[src/rtl/uib_arbiter_pkg.sv]
// rtl/uib_arbiter_pkg.sv - shared UIB bus types and constants
package uib_arbiter_pkg;

  localparam int XLEN = 32;

  localparam logic [1:0] MODE_BYTE = 2'b00;
  localparam logic [1:0] MODE_HALF = 2'b01;
  localparam logic [1:0] MODE_WORD = 2'b10;

  typedef enum logic {
    MST_LSU = 1'b0,
    MST_IFU = 1'b1
  } mst_id_e;

  typedef struct packed {
    logic    valid;
    mst_id_e id;
  } owner_t;

endpackage

[src/rtl/uib_arb_pick.sv]
// rtl/uib_arb_pick.sv - fixed-priority grant with starvation override
module uib_arb_pick #(
  parameter int MAX_WAIT = 4
) (
  input  logic       rst,
  input  logic       m0_req,
  input  logic       m1_req,
  input  logic [3:0] wait_cnt,
  output logic       m0_gnt,
  output logic       m1_gnt
);

  always_comb begin
    m0_gnt = 1'b0;
    m1_gnt = 1'b0;
    // Grants are suppressed during reset so no slave access is launched.
    if (!rst) begin
      if (m1_req && (!m0_req || wait_cnt == 4'(MAX_WAIT))) begin
        m1_gnt = 1'b1;
      end else if (m0_req) begin
        m0_gnt = 1'b1;
      end
    end
  end

endmodule

[src/rtl/uib_arbiter.sv]
// rtl/uib_arbiter.sv - two-master UIB arbiter with response routing
module uib_arbiter #(
  parameter int XLEN     = uib_arbiter_pkg::XLEN,
  parameter int AW       = 32,
  parameter int MAX_WAIT = 4
) (
  input  logic            clk,
  input  logic            rst,
  input  logic            m0_req,
  input  logic            m0_wen,
  input  logic [AW-1:0]   m0_addr,
  input  logic [1:0]      m0_mode,
  input  logic [XLEN-1:0] m0_wdata,
  output logic            m0_gnt,
  output logic            m0_ack,
  output logic [XLEN-1:0] m0_rdata,
  input  logic            m1_req,
  input  logic            m1_wen,
  input  logic [AW-1:0]   m1_addr,
  input  logic [1:0]      m1_mode,
  input  logic [XLEN-1:0] m1_wdata,
  output logic            m1_gnt,
  output logic            m1_ack,
  output logic [XLEN-1:0] m1_rdata,
  output logic            bus_req,
  output logic            bus_wen,
  output logic [AW-1:0]   bus_addr,
  output logic [1:0]      bus_mode,
  output logic [XLEN-1:0] bus_dat_i,
  input  logic [XLEN-1:0] bus_dat_o
);
  import uib_arbiter_pkg::*;

  logic [3:0] wait_cnt;
  owner_t     owner;

  uib_arb_pick #(.MAX_WAIT(MAX_WAIT)) u_pick (
    .rst      (rst),
    .m0_req   (m0_req),
    .m1_req   (m1_req),
    .wait_cnt (wait_cnt),
    .m0_gnt   (m0_gnt),
    .m1_gnt   (m1_gnt)
  );

  always_comb begin
    bus_req   = m0_gnt | m1_gnt;
    bus_wen   = 1'b0;
    bus_addr  = '0;
    bus_mode  = '0;
    bus_dat_i = '0;
    if (m1_gnt) begin
      bus_wen   = m1_wen;
      bus_addr  = m1_addr;
      bus_mode  = m1_mode;
      bus_dat_i = m1_wdata;
    end else if (m0_gnt) begin
      bus_wen   = m0_wen;
      bus_addr  = m0_addr;
      bus_mode  = m0_mode;
      bus_dat_i = m0_wdata;
    end
  end

  always_ff @(posedge clk) begin
    if (rst) begin
      wait_cnt <= 4'd0;
      owner    <= '0;
    end else begin
      if (!m1_req || m1_gnt) begin
        wait_cnt <= 4'd0;
      end else if (wait_cnt != 4'(MAX_WAIT)) begin
        wait_cnt <= wait_cnt + 4'd1;
      end
      owner.valid <= m0_gnt | m1_gnt;
      owner.id    <= m1_gnt ? MST_IFU : MST_LSU;
    end
  end

  // The slave answers one cycle after acceptance; only the owner sees it.
  assign m0_ack   = owner.valid && (owner.id == MST_LSU);
  assign m1_ack   = owner.valid && (owner.id == MST_IFU);
  assign m0_rdata = m0_ack ? bus_dat_o : '0;
  assign m1_rdata = m1_ack ? bus_dat_o : '0;

endmodule

[config.mk]
export PLATFORM = asap7
export DESIGN_NAME = uib_arbiter
export DESIGN_NICKNAME = d
export VERILOG_FILES = /design/src/rtl/uib_arbiter_pkg.sv /design/src/rtl/uib_arb_pick.sv /design/src/rtl/uib_arbiter.sv
export SDC_FILE = /design/constraint.sdc
export NUM_CORES = 1
export LEC_CHECK = 0
export BUFFER_PORTS_ARGS = -buffer_cell BUFx2_ASAP7_75t_R
export CORE_ASPECT_RATIO = 1.1
export CORE_MARGIN = 3
export CORE_UTILIZATION = 31
export CORNER = TC
export DETAILED_ROUTE_END_ITERATION = 10
export PLACE_DENSITY = 0.88
export SYNTH_ARGS = -nofsm -noshare
export SYNTH_HDL_FRONTEND = slang
export SYNTH_HIERARCHICAL = 1
export SYNTH_MINIMUM_KEEP_SIZE = 0
export SYNTH_SLANG_ARGS = --single-unit
[constraint.sdc]
# times in ps, capacitances in fF
create_clock -name clk -period 390 [get_ports clk]
set_input_delay 19.5 -clock clk [delete_from_list [all_inputs] [get_ports clk]]
set_output_delay 19.5 -clock clk [all_outputs]
set_load 0.5 [all_outputs]
==> flow_summary_export.csv, run 1 <==
group,metric,value,unit
floorplanning,initial_core_util,32.2,%
clocking,root_buffer,"BUFx2",
route,m4_length,479,µm
logic_synthesis,synth_cell_types,20,
min_path,whs_path_depth,3,
logic_synthesis,synthArstFlopShare,0,%
min_path,min-delay-start,"rst",
finish,drive_above_1_share,80.5,%
logic_synthesis,synth-seq-cells,6,
floorplanning,fp.dieH,14.7,µm
worst_setup_path,critPathLaunchType,"register",
grt,grt_max_degree,71,
clocking,htree_levels,1,
clocking,cts_sinks,6,
power_and_ir_drop,p_per_area,2550,mW/mm²
sta,finalClockSkew,1.40,ps
clocking,clk_latency,35,ps
floorplanning,ioPinCount,306,
worst_setup_path,critical_path_class,"reg2out",
route,drtAntennaViolNets,0,
clocking,cts_hold_buffers,0,
clocking,cts_resized,0,
sta,rsz0062_at_grt,"no",
floorplanning,core,65.5,µm²
route,dr.pass1.iters,4,
sta,setup_viol,0,
grt,grtUsageTotal,9.93,%
worst_setup_path,reg2reg_from,"wait_cnt[1]$_SDFFE_PP0P_",
worst_setup_path,crit_path_max_fanout,70,
worst_setup_path,r2r_cells,6,
status,outcome,"complete, no violations",
route,drt-initial-drc-count,97,
placement,dp_cells,535,
grt,grt_overflow,0,
run,maxCapViolations,0,
floorplanning,num_rows,31,
logic_synthesis,netlist_instances,190,
sta,slew_headroom,34.5,%
sta,fin_crit_sh,89.8,%
route,vias,3375,
grt,grt_pass1_vias,3254,
placement,placed_area,43.2,µm²
logic_synthesis,ys_top_cells_by_count,"37 x AND2x2, 37 x AO22x1, 35 x AND3x1",
worst_setup_path,end_kind,"output pin",
floorplanning,fp.dieW,13.9,µm
finish,final_area,43.5,µm²
route,wl_m2,386,µm
power_and_ir_drop,p_leak,44.3,nW
sta,maxClockFrequency,2860,MHz
logic_synthesis,synth_fp_nets,360,
min_path,hold_end,"owner[0]$_SDFF_PP0_",
sta,fin_crit,350,ps
floorplanning,die_area,203,µm²
worst_setup_path,r2r_slack,102,ps
placement,post-dp-hpwl,1.67,mm
power_and_ir_drop,irDropWorstVdd,875,µV
logic_synthesis,synth_top_area_cell,"AO22x1",
logic_synthesis,synth_top_area_share,23.0,%
worst_setup_path,r2r-end,"owner[1]$_SDFF_PP0_",
logic_synthesis,yosysWarnings,33,
route,post-route-drc-count,0,
route,wl_m3,585,µm
min_path,hold_path.class,"in2reg",
sta,worstMarginPinSlew,210,ps
clocking,path_clk_slew,11,ps
clocking,cts_tree,"built",
logic_synthesis,synth-main-ff-cell,"DFFHQNx1",
sta,report.final.slew_viol_count,0,
logic_synthesis,syn_area,21.1,µm²
finish,post_layout_nonfiller_instances,538,
logic_synthesis,ys_seq_area_share,8.29,%
logic_synthesis,synth_area_leaders,"AO22x1 23%, AO22x2 21%, AND2x2 15%, AND3x1 15%, DFFHQNx1 8.3%",
sta,hold_viol,0,
route,avgViaCountPerCell,6.27,
worst_setup_path,cp_data_required_time,371,ps
finish,layout.nets,648,
finish,diodes,0,
placement,portBuffers,305,
clocking,cts_made_buffers,3,
clocking,cts_buffer_depth,2,
route,wl_per_cell,3.36,µm
worst_setup_path,critical_path_arrival,331,ps
clocking,postCtsSetupRepairBufs,0,
route,wl,1.81,mm
grt,grt_pass1_wl,2.36,mm
finish,area_growth,106,%
logic_synthesis,avgSynthCellArea,0.111,µm²
sta,fin_setup_tns,0,ps
placement,gp_routability_congestion,0.594,
## cells in the final DEF (no fill, tap or decap), types with 2 or more instances in the layout
cell	synthesis	layout
AO22x1	37	37
OR3x1	2	2
DFFHQNx1	6	6
AND3x1	35	35
INVx1	9	9
BUFx2	18	308
BUFx3	2	2
AO22x2	30	30
AND2x2	37	37
## worst max path at each step
stage | startpoint | end | cells past startpoint
6_report | wait_cnt[1]$_SDFFE_PP0P_ | bus_addr[23] | 6
5_1_grt | wait_cnt[1]$_SDFFE_PP0P_ | bus_addr[30] | 6
4_1_cts | wait_cnt[1]$_SDFFE_PP0P_ | bus_addr[30] | 6
3_5_place_dp | wait_cnt[1]$_SDFFE_PP0P_ | bus_addr[30] | 6
3_3_place_gp | wait_cnt[1]$_SDFFE_PP0P_ | bus_addr[30] | 6
2_1_floorplan | wait_cnt[1]$_SDFFE_PP0P_ | bus_addr[0] | 8
## cells by family (layout without fill, tap and decap cells)
group	count (synthesis)	in the layout	share of synthesized area (%)
XOR/XNOR	2	2	1.52
AO/OA/AOI/OAI	70	70	45.5
AND/OR/NAND/NOR	78	78	32.7
buffers and inverters	34	320	12.0
flip-flops	6	6	8.29
## flip-flops by register name (all words and copies together), names as in the netlist
signal / cells
owner: 2
wait_cnt: 4
## report_power, final
| group | internal, W | switching (W) |
|---|---|---|
| Sequential | 0.0000190 | 0.000000473 |
| Clock | 0.00000776 | 0.00000582 |
| Combinational | 0.0000496 | 0.0000280 |
| Total | 0.0000764 | 0.0000343 |
## per-layer routing
metal | vias to the layer above | global-route usage (%) | part of all wire, %
M1 | 1286 | - | -
M2 | 1498 | 12.2 | 21
M3 | 402 | 14.7 | 32
M4 | 189 | 13.8 | 26
M5 | 0 | 10.4 | 20
M6 | 0 | 0 | 0
M7 | - | 0 | 0
## stage by stage
stage | utilization, % | worst slack [ps] | power (W) | hold WS (ps)
after global routing | 66.3 | 27.7 | 0.000116 | 18.0
after CTS | 66.3 | 45.8 | 0.000112 | 18.5
final | 66.3 | 39.9 | 0.000111 | 19.0
after global placement | 66.0 | 91.6 | 0.0000970 | 56.0
after floorplan | - | 110 | 0.0000474 | 33.8
after detailed placement | 66.0 | 87.1 | 0.0000981 | 57.7
## critical path: stages, from the launching register on
cell	delay, ps
DFFHQNx1	59
INVx1	18
OR4x1	44
AOI211x1	24
BUFx3	62
AO22x2	42
BUFx2	19
## final cells by class
| class | count | area (µm²) |
|---|---|---|
| timing repair buffer | 307 | 22.4 |
| fill | 375 | 22.1 |
| tap | 62 | 1.81 |
| sequential | 6 | 1.75 |
| clock buffer | 3 | 0.219 |
| multi-input combinational | 150 | 16.8 |
| inverter | 10 | 0.452 |
No activity file was read; power rests on OpenSTA's default activity.
==> run 2, diff against run 1 <==
--- a/config.mk
+++ b/config.mk
@@ -8,12 +8,11 @@
 export BUFFER_PORTS_ARGS = -buffer_cell BUFx2_ASAP7_75t_R
 export CORE_ASPECT_RATIO = 1.1
 export CORE_MARGIN = 3
-export CORE_UTILIZATION = 31
+export CORE_UTILIZATION = 33
 export CORNER = TC
+export CTS_CLUSTER_SIZE = 12
 export DETAILED_ROUTE_END_ITERATION = 10
-export PLACE_DENSITY = 0.88
+export PLACE_DENSITY = 0.89
 export SYNTH_ARGS = -nofsm -noshare
 export SYNTH_HDL_FRONTEND = slang
-export SYNTH_HIERARCHICAL = 1
-export SYNTH_MINIMUM_KEEP_SIZE = 0
 export SYNTH_SLANG_ARGS = --single-unit
==> run 2 against run 1 <==
  * Sequential power about the same
  * Global-route usage up 1.1 points
  * Non-clock buffer count up 4
  * Total power up 18%
  * Clock skew up 0.081 ps
  * Critical endpoint is now bus_addr[0]
  * Highest routed layer is now M7
==> flow_summary_export.csv, run 2 <==
group,metric,value,unit
status,outcome,"complete, no violations",
logic_synthesis,synth-seq-cells,6,
sta,hold_viol,0,
clocking,cts_buffer_depth,2,
logic_synthesis,synth-main-ff-cell,"DFFHQNx1",
worst_setup_path,r2r_cells,3,
clocking,root_buffer,"BUFx2",
power_and_ir_drop,p_per_area,2910,mW/mm²
min_path,whs_path_depth,2,
grt,grt_pass1_vias,3651,
floorplanning,core,66.0,µm²
finish,layout.nets,651,
clocking,postCtsSetupRepairBufs,0,
floorplanning,fp.dieH,14.7,µm
run,maxCapViolations,0,
sta,fin_crit,342,ps
sta,worstMarginPinSlew,213,ps
clocking,clk_latency,36,ps
sta,rsz0062_at_grt,"no",
sta,whs,6.22,ps
grt,grt_pass1_wl,2.65,mm
min_path,hold_path.class,"in2reg",
logic_synthesis,synth_top_area_share,42.6,%
grt,grt_max_degree,71,
floorplanning,fp.dieW,13.9,µm
power_and_ir_drop,irDropWorstVdd,707,µV
finish,area_growth,95.8,%
power_and_ir_drop,p_leak,45.5,nW
clocking,cts_made_buffers,3,
finish,final-seq-area,1.75,µm²
finish,drive_above_1_share,89.4,%
worst_setup_path,critPathLaunchType,"register",
placement,post-dp-hpwl,1.83,mm
placement,portBuffers,305,
finish,multi_input_area,17.8,µm²
sta,report.final.slew_viol_count,0,
clocking,cts_hold_buffers,0,
floorplanning,ioPinCount,306,
worst_setup_path,crit_path_max_fanout,34,
finish,largest_reg_flops,4,
worst_setup_path,r2r-end,"owner[0]$_SDFF_PP0_",
grt,grt_overflow,0,
logic_synthesis,yosysWarnings,1,
worst_setup_path,reg2reg_from,"wait_cnt[0]$_SDFFE_PP0P_",
grt,grtUsageTotal,11.0,%
clocking,htree_levels,1,
logic_synthesis,avgSynthCellArea,0.112,µm²
worst_setup_path,critical_path_arrival,323,ps
logic_synthesis,synth_top_area_cell,"AO33x2",
route,avgViaCountPerCell,7.46,
worst_setup_path,cp_data_required_time,371,ps
sta,fin_setup_tns,0,ps
worst_setup_path,end_kind,"output pin",
floorplanning,num_rows,31,
clocking,cts_resized,0,
sta,slew_headroom,33.5,%
route,dr.pass1.iters,4,
route,post-route-drc-count,0,
finish,post_layout_nonfiller_instances,541,
finish,largest-register,"wait_cnt",
logic_synthesis,synth_fp_nets,374,
worst_setup_path,critical_path_class,"reg2out",
placement,dp_cells,538,
placement,placed_area,44.7,µm²
finish,nFillCells,361,
route,drt-initial-drc-count,251,
min_path,min-delay-start,"m0_req",
logic_synthesis,yosysMostFrequentCell,"AO33x2",
logic_synthesis,synth_cell_types,17,
worst_setup_path,r2r_slack,172,ps
logic_synthesis,ys_top_cells_by_count,"67 x AO33x2, 39 x AND2x2, 36 x BUFx2",
route,drtAntennaViolNets,0,
logic_synthesis,ys_seq_area_share,7.63,%
sta,setup_viol,0,
min_path,hold_end,"wait_cnt[1]$_SDFFE_PP0P_",
logic_synthesis,synthArstFlopShare,0,%
floorplanning,initial_core_util,34.7,%
route,wl,2.04,mm
logic_synthesis,netlist_instances,204,
finish,largest_registers,"wait_cnt x4, owner x2",
clocking,cts_tree,"built",
floorplanning,die_area,206,µm²
route,vias,4035,
finish,final_area,44.9,µm²
finish,final_cell_mix,"308 x BUFx2, 67 x AO33x2, 39 x AND2x2",
sta,fin_crit_sh,87.8,%
placement,gp_routability_congestion,0.629,
clocking,path_clk_slew,13,ps
logic_synthesis,syn_area,22.9,µm²
finish,layout_commonest_cell,"BUFx2",
route,wl_per_cell,3.77,µm
sta,maxClockFrequency,2920,MHz
logic_synthesis,synth_area_leaders,"AO33x2 43%, AND2x2 15%, AND3x1 13%, BUFx2 11%, DFFHQNx1 7.6%",
finish,diodes,0,
clocking,cts_sinks,6,
sta,finalClockSkew,1.48,ps
run 2: cell count changes after synthesis, sizes merged, moves of 4 or more:
cell  delta
AO22    -67
AO33    +67
INV      -4
BUF     +15
run 2: worst max-delay path, cell delays in order (launching register included):
cell      delay, ps
DFFHQNx1         77
NAND2x2          16
OR4x2            75
BUFx6f           42
AO33x2           46
BUFx2            22
run 2: worst max-delay path by stage:
stage / from / cells after the start / end
2_1_floorplan: wait_cnt[0]$_SDFFE_PP0P_ / 5 / bus_addr[13]
3_3_place_gp: wait_cnt[0]$_SDFFE_PP0P_ / 5 / bus_addr[29]
3_5_place_dp: wait_cnt[0]$_SDFFE_PP0P_ / 5 / bus_addr[0]
4_1_cts: wait_cnt[0]$_SDFFE_PP0P_ / 5 / bus_addr[29]
5_1_grt: wait_cnt[0]$_SDFFE_PP0P_ / 5 / bus_addr[29]
6_report: wait_cnt[0]$_SDFFE_PP0P_ / 5 / bus_addr[0]
run 2: layout make-up:
class	count	area share (%)
clock buffers	3	0.487
inverters	6	0.585
multi-input cells	153	39.8
flip-flops and latches	6	3.90
well taps	62	4.03
repair buffers	311	51.2
run 2: logic make-up after synthesis:
logic type / share of synthesized area [%]
xor gates and xnor gates: 1.40
AOI/OAI and AO/OA: 45.1
and+or+nand+nor: 31.4
buffers and inverters: 14.5
DFF: 7.63
run 2: stage by stage:
| stage | total power, W | worst slack, ps | utilization, % |
|---|---|---|---|
| after global routing | 0.000136 | 41.2 | 68.0 |
| after global placement | 0.000116 | 99.7 | 67.7 |
| final | 0.000130 | 47.6 | 68.0 |
| after detailed placement | 0.000117 | 94.1 | 67.7 |
| after floorplan | 0.0000594 | 144 | - |
| after CTS | 0.000131 | 53.7 | 68.0 |
run 2: metal layers:
layer  GRT usage, %  wire length (µm)  up-vias
M6            0.235                 8        2
M7            0.340                 6        -
M3             13.4               575      592
M1                -                 -     1430
M2             15.1               427     1853
M5             8.95               289        8
M4             19.3               735      150
run 2: power breakdown:
group          total [W]  internal, W  switching (W)
clock network  0.0000142   0.00000779     0.00000645
logic          0.0000967    0.0000604      0.0000363
registers      0.0000195    0.0000189    0.000000606
